===== src/rtl/ex_stage.sv =====
// Execute stage: combinational ALU feeding the EX/MEM pipeline register, plus the
// WWD output port, the sticky HLT latch and the retired-instruction counter.
module ex_stage #(
  parameter int WORD   = 16,
  parameter int REGIDX = 2
) (
  input  logic              clk,
  input  logic              reset_n,
  input  logic              valid_in,
  input  logic [3:0]        alu_ctrl,
  input  logic [WORD-1:0]   op_a,
  input  logic [WORD-1:0]   op_b,
  input  logic [WORD-1:0]   store_data_in,
  input  logic [REGIDX-1:0] dest_in,
  input  logic              reg_write_in,
  input  logic              mem_read_in,
  input  logic              mem_write_in,
  input  logic              stall_in,
  input  logic              flush_in,
  output logic              ready_out,
  output logic              valid_out,
  output logic [WORD-1:0]   alu_result,
  output logic [WORD-1:0]   store_data_out,
  output logic [REGIDX-1:0] dest_out,
  output logic              reg_write_out,
  output logic              mem_read_out,
  output logic              mem_write_out,
  output logic [WORD-1:0]   output_port,
  output logic              halted,
  output logic [15:0]       num_inst
);

  typedef enum logic [3:0] {
    ALU_ADD = 4'b0000,
    ALU_SUB = 4'b0001,
    ALU_AND = 4'b0010,
    ALU_ORR = 4'b0011,
    ALU_NOT = 4'b0100,
    ALU_TCP = 4'b0101,
    ALU_SHL = 4'b0110,
    ALU_SHR = 4'b0111,
    ALU_LHI = 4'b1000,
    ALU_WWD = 4'b1101,
    ALU_HLT = 4'b1111
  } alu_op_e;

  logic [WORD-1:0]   alu_d;
  logic              acc;
  logic              is_wwd;
  logic              is_hlt;

  logic              valid_q;
  logic [WORD-1:0]   result_q;
  logic [WORD-1:0]   store_data_q;
  logic [REGIDX-1:0] dest_q;
  logic              reg_write_q;
  logic              mem_read_q;
  logic              mem_write_q;
  logic [WORD-1:0]   output_port_q;
  logic              halted_q;
  logic [15:0]       num_inst_q;

  // NOTE: the default assignment before the case keeps this block free of latches
  // for codes the case does not list.
  always_comb begin
    alu_d = '0;
    case (alu_op_e'(alu_ctrl))
      ALU_ADD: alu_d = op_a + op_b;
      ALU_SUB: alu_d = op_a - op_b;
      ALU_AND: alu_d = op_a & op_b;
      ALU_ORR: alu_d = op_a | op_b;
      ALU_NOT: alu_d = ~op_a;
      ALU_TCP: alu_d = ~op_a + 1'b1;
      ALU_SHL: alu_d = {op_a[WORD-2:0], 1'b0};
      ALU_SHR: alu_d = {op_a[WORD-1], op_a[WORD-1:1]};
      ALU_LHI: alu_d = {op_b[7:0], {(WORD-8){1'b0}}};
      ALU_WWD: alu_d = op_a;
      default: alu_d = '0;
    endcase
  end

  assign acc    = valid_in & ~stall_in & ~flush_in & ~halted_q;
  assign is_wwd = (alu_ctrl == ALU_WWD);
  assign is_hlt = (alu_ctrl == ALU_HLT);

  // NOTE: state registers use non-blocking assignments so every register samples
  // the pre-edge values regardless of statement order.
  always_ff @(posedge clk or negedge reset_n) begin
    if (!reset_n) begin
      valid_q       <= 1'b0;
      result_q      <= '0;
      store_data_q  <= '0;
      dest_q        <= '0;
      reg_write_q   <= 1'b0;
      mem_read_q    <= 1'b0;
      mem_write_q   <= 1'b0;
      output_port_q <= '0;
      halted_q      <= 1'b0;
      num_inst_q    <= '0;
    end else if (!stall_in) begin
      if (acc) begin
        valid_q      <= 1'b1;
        result_q     <= alu_d;
        store_data_q <= store_data_in;
        dest_q       <= dest_in;
        // HLT retires as a valid slot but must never touch registers or memory.
        reg_write_q  <= reg_write_in & ~is_hlt;
        mem_read_q   <= mem_read_in  & ~is_hlt;
        mem_write_q  <= mem_write_in & ~is_hlt;
        num_inst_q   <= num_inst_q + 16'd1;
        if (is_wwd) output_port_q <= op_a;
        if (is_hlt) halted_q      <= 1'b1;
      end else begin
        valid_q      <= 1'b0;
        result_q     <= '0;
        store_data_q <= '0;
        dest_q       <= '0;
        reg_write_q  <= 1'b0;
        mem_read_q   <= 1'b0;
        mem_write_q  <= 1'b0;
      end
    end
  end

  assign ready_out      = ~stall_in;
  assign valid_out      = valid_q;
  assign alu_result     = result_q;
  assign store_data_out = store_data_q;
  assign dest_out       = dest_q;
  assign reg_write_out  = reg_write_q;
  assign mem_read_out   = mem_read_q;
  assign mem_write_out  = mem_write_q;
  assign output_port    = output_port_q;
  assign halted         = halted_q;
  assign num_inst       = num_inst_q;

endmodule


===== config.mk =====
export PLATFORM = asap7
export DESIGN_NAME = ex_stage
export DESIGN_NICKNAME = d
export VERILOG_FILES = /design/src/rtl/ex_stage.sv
export SDC_FILE = /design/constraint.sdc
export NUM_CORES = 1
export LEC_CHECK = 0
export BUFFER_PORTS_ARGS = -buffer_cell BUFx2_ASAP7_75t_R
export CAP_MARGIN = 20
export CELL_PAD_IN_SITES_DETAIL_PLACEMENT = 1
export CELL_PAD_IN_SITES_GLOBAL_PLACEMENT = 2
export CORE_MARGIN = 1.2
export CORE_UTILIZATION = 27
export CORNER = WC
export DETAILED_ROUTE_END_ITERATION = 8
export GPL_TIMING_DRIVEN = 0
export HOLD_SLACK_MARGIN = 2.0
export PLACE_DENSITY_LB_ADDON = 0.1
export SYNTH_ARGS = -nofsm -noshare
export SYNTH_HDL_FRONTEND = slang
export SYNTH_SLANG_ARGS = --single-unit

===== constraint.sdc =====
# times in ps, capacitances in fF
create_clock -name clk -period 2530 [get_ports clk]
set_input_delay 253 -clock clk [delete_from_list [all_inputs] [get_ports clk]]
set_output_delay 253 -clock clk [all_outputs]
set_load 0.5 [all_outputs]

==> impl_table.tex <==
\begin{tabular}{lr}
\hline
Metric & Value \\
\hline
\multicolumn{2}{l}{\textbf{Layout}} \\
Leading cell type in the layout, fill and taps excluded & BUFx2\_ASAP7\_75t\_R \\
Post-layout instance area & 102 sq um \\
Count of nets after finishing & 913 \\
Number of fill cells in the layout & 1810 \\
Area growth from synthesis to layout & 22.0\% \\
Most frequent cells in the layout & BUFx2\_ASAP7\_75t\_R (166), INVx1\_ASAP7\_75t\_R (106), AO21x1\_ASAP7\_75t\_R (77), DFFASRHQNx1\_ASAP7\_75t\_R (71), TIEHIx1\_ASAP7\_75t\_R (71) \\
Antenna diodes & 0 \\
Layout cell share with drive strength beyond 1 & 40.2\% \\
\multicolumn{2}{l}{\textbf{Clock tree}} \\
Clock latency on the worst-skew pair & 93 ps \\
Count of instances resized after the clock tree is built & 0 \\
Clock slew seen by the registers of the worst setup and hold paths & 33 ps \\
Total CTS buffers & 9 \\
H-tree levels & 3 \\
Post-CTS Hold Buffers & 0 \\
Number of sinks handled by clock tree synthesis & 71 \\
Clock tree buffer depth & 2 \\
Master cell of the clock root buffer & BUFx4\_ASAP7\_75t\_R \\
CTS tree & built \\
Postcts setup bufs & 0 \\
\multicolumn{2}{l}{\textbf{Worst setup path}} \\
Data arrival at the endpoint of the critical path & 1159 ps \\
Slowest cell delay on critical path & 82 ps \\
Required @ worst endpoint & 2593 ps \\
Critical setup path kind & primary input to flop \\
Worst-path cell chain & BUFx2 > OR2x2 > OR3x1 > BUFx2 > AND2x2 > XNOR2x2 > FAx1 > OR5x1 > OA211x2 > OR5x1 > AO221x1 > AO32x1 > AO31x2 > AO21x1 > XOR2x2 > AO21x1 > AO22x1 \\
Kind of end point of the critical path & flop \\
Slowest stage cell on the critical path & OR5x1\_ASAP7\_75t\_R \\
Maximum fanout encountered on the critical timing path & 10 \\
Nature of the critical path startpoint & primary input \\
\multicolumn{2}{l}{\textbf{Route}} \\
DRC violations left & 0 \\
Routed WL & 2.60 mm \\
M3 Routed Length & 1.24 mm \\
Initial DRT Pass Iterations & 4 \\
Average wire length per cell after detail routing & 2.64 um \\
M4 wirelength from detailed routing & 168 um \\
Routed Antenna Nets & 0 \\
Top metal layer carrying routed signals & M5 \\
M2 WL & 1.08 mm \\
Vias & 7196 \\
Post-detailed-route via-to-cell ratio & 7.33 \\
Number of DRC markers after the initial detailed-route iteration & 210 \\
\multicolumn{2}{l}{\textbf{Timing}} \\
Final-layout setup total negative slack & 0 ps \\
Clock skew & 5.84 ps \\
Setup violations, final & 0 \\
Setup repair after global routing missed its margin & false \\
Count of endpoints failing hold in the final timing report & 0 \\
Slew headroom & 51.9\% \\
Final cycle utilization of the critical path & 43.3\% \\
Tmin final & 1096 ps \\
Number of slew-limit violations in the final report & 0 \\
Min Hold Slack & 102 ps \\
Max Fclk & 913 MHz \\
Slew at the pin with the worst max-slew slack & 154 ps \\
\multicolumn{2}{l}{\textbf{Yosys}} \\
Dominant synthesized flop cell & DFFASRHQNx1\_ASAP7\_75t\_R \\
Fraction of synthesized cell area in xor and xnor cells & 11.6\% \\
Warnings from Yosys & 1 \\
Mean Syn Cell Area & 0.130 sq um \\
Netlist Area Pre-Place & 83.3 sq um \\
Post-synth cell types & 37 \\
Complex-gate fraction of the synthesized area & 27.6\% \\
Dominant combinational cell family by area after synthesis & compound AO/OA/AOI/OAI gates \\
Cells after synthesis & 643 \\
Post-synthesis async set-or-reset flop share & 100\% \\
Post-synthesis sequential area ratio & 32.3\% \\
Flip-flop and latch count after synthesis & 71 \\
Basic-gate share of the synthesized area counting and, or, nand and nor cells & 17.0\% \\
Fraction of the mapped netlist area in adder cells & 1.98\% \\
\multicolumn{2}{l}{\textbf{Global route}} \\
Wire length of the first global-routing pass & 3.87 mm \\
GR Util All Layers & 7.73\% \\
Number of global-route vias before repair & 6837 \\
Largest net degree at the start of global routing & 29 \\
Grt ovf & 0 \\
\multicolumn{2}{l}{\textbf{Floorplanning}} \\
Standard cell core area & 302 sq um \\
Number of I/O pins & 134 \\
Overall die area & 399 sq um \\
Width of the die & 20.0 um \\
Rows & 64 \\
Effective utilization at floorplan & 27.6\% \\
Die height & 20.0 um \\
\multicolumn{2}{l}{\textbf{Run}} \\
Maximum capacitance violations & 0 \\
\multicolumn{2}{l}{\textbf{Status}} \\
Run status & complete, no violations \\
\multicolumn{2}{l}{\textbf{Place}} \\
Area post-placement & 99.8 sq um \\
GPL Wtd Cong & 0.564 \\
Number of input and output port buffers inserted & 124 \\
Half-perimeter wire length after placement & 2.05 mm \\
\multicolumn{2}{l}{\textbf{Pwr}} \\
Maximum ir drop on the vdd rail & 0.000232 V \\
Static leakage & 1030 nW \\
Pwr per Cell Area & 745 nW/um\^{}2 \\
PnR Total Power & 0.0758 mW \\
\multicolumn{2}{l}{\textbf{Hold path}} \\
Worst Hold Class & flop to flop \\
\hline
\end{tabular}
==> where the power goes <==
group          internal [mW]  switching (mW)
combinational         0.0162          0.0135
sequential            0.0235         0.00205
clock                 0.0104         0.00906
==> path summary, 6_finish.rpt <==
path                              from                 to  slack, ps  cells after the start
setup / recovery           alu_ctrl[3]     alu_result[12]       1434                     17
hold / removal               valid_out          valid_out        102                      2
setup reg to reg                halted       num_inst[15]       1803                     11
hold reg to reg              valid_out          valid_out        102                      2
max in group asynchronous      reset_n  store_data_out[2]       2221                      3
min in group asynchronous      reset_n       num_inst[12]        159                      1
==> cell usage after synthesis, drive strengths merged, types with 2 or more instances <==
cell type  instances  area share [%]
AOI211             3            0.63
AO221             23             4.0
OR4                6            0.73
AND4               8            0.98
XNOR2             51             9.8
MAJ               11             1.7
AND3              24             2.5
AO222             17             3.6
BUF               43             3.8
AND2              30             3.1
AO31               2            0.56
AO21              77             8.1
INV              107             5.6
OA21              12             1.5
AND5               3            0.42
OAI21              9             1.3
OA31               2            0.52
NOR3               2            0.38
NOR2              30             3.1
AO32               8             1.1
AO22              31             4.9
NAND2              4            0.42
XOR2               9             1.7
DFFASRHQN         71              32
OR3               26             2.7
OA211              6            0.84
OR5                6            0.84
OR2               16             1.7
==> metrics by stage <==
step	instances	setup WS [ps]	util [%]
after global routing	982	1423	33.6
after global placement	965	1334	32.8
after floorplan	713	1444	-
after CTS	982	1435	33.6
final	982	1434	33.6
after detailed placement	967	1332	33.0
==> cell type report <==
class                      instances  area, sq um  area share, %
clock buffer                      14         1.78           1.75
inverter                         107         4.69           4.62
tie                               71         3.11           3.05
tap                              128         3.73           3.67
multi-input combinational        421         48.5           47.7
sequential                        71         26.9           26.5
clock inverter                     1       0.0875         0.0860
timing repair buffer             126         9.70           9.53
buffer                            43         3.21           3.15
==> sequential cells by signal (all words and copies together), names as in the netlist <==
register        cells
halted              1
mem_write_out       1
num_inst           16
store_data_out     16
output_port        16
reg_write_out       1
alu_result         16
dest_out            2
mem_read_out        1
valid_out           1
==> routing by layer <==
| layer | vias to the layer above | GRT usage (%) |
|---|---|---|
| M3 | 382 | 15.4 |
| M7 | - | 0 |
| M6 | 0 | 0 |
| M4 | 104 | 1.95 |
| M1 | 2596 | - |
| M5 | 0 | 2.66 |
| M2 | 4114 | 17.6 |
==> worst max-delay path: cells and delay by family <==
family	cells	cell delay, ps
xor+xnor	2	98
buf+inv	2	105
simple gates	5	321
compound gates	7	314
fa+ha+maj	1	60
==> kinds of logic (layout without fill, tap and decap cells) <==
logic type               Yosys count  count (layout)
XOR/XNOR                          60              60
buffers and inverters            150             291
adder cells (fa/ha/maj)           12              12
flip-flops                        71              71
AO/OA/AOI/OAI                    194             194
AND/OR/NAND/NOR                  155             155
other                              1              71
(Power assumes the default switching activity.)
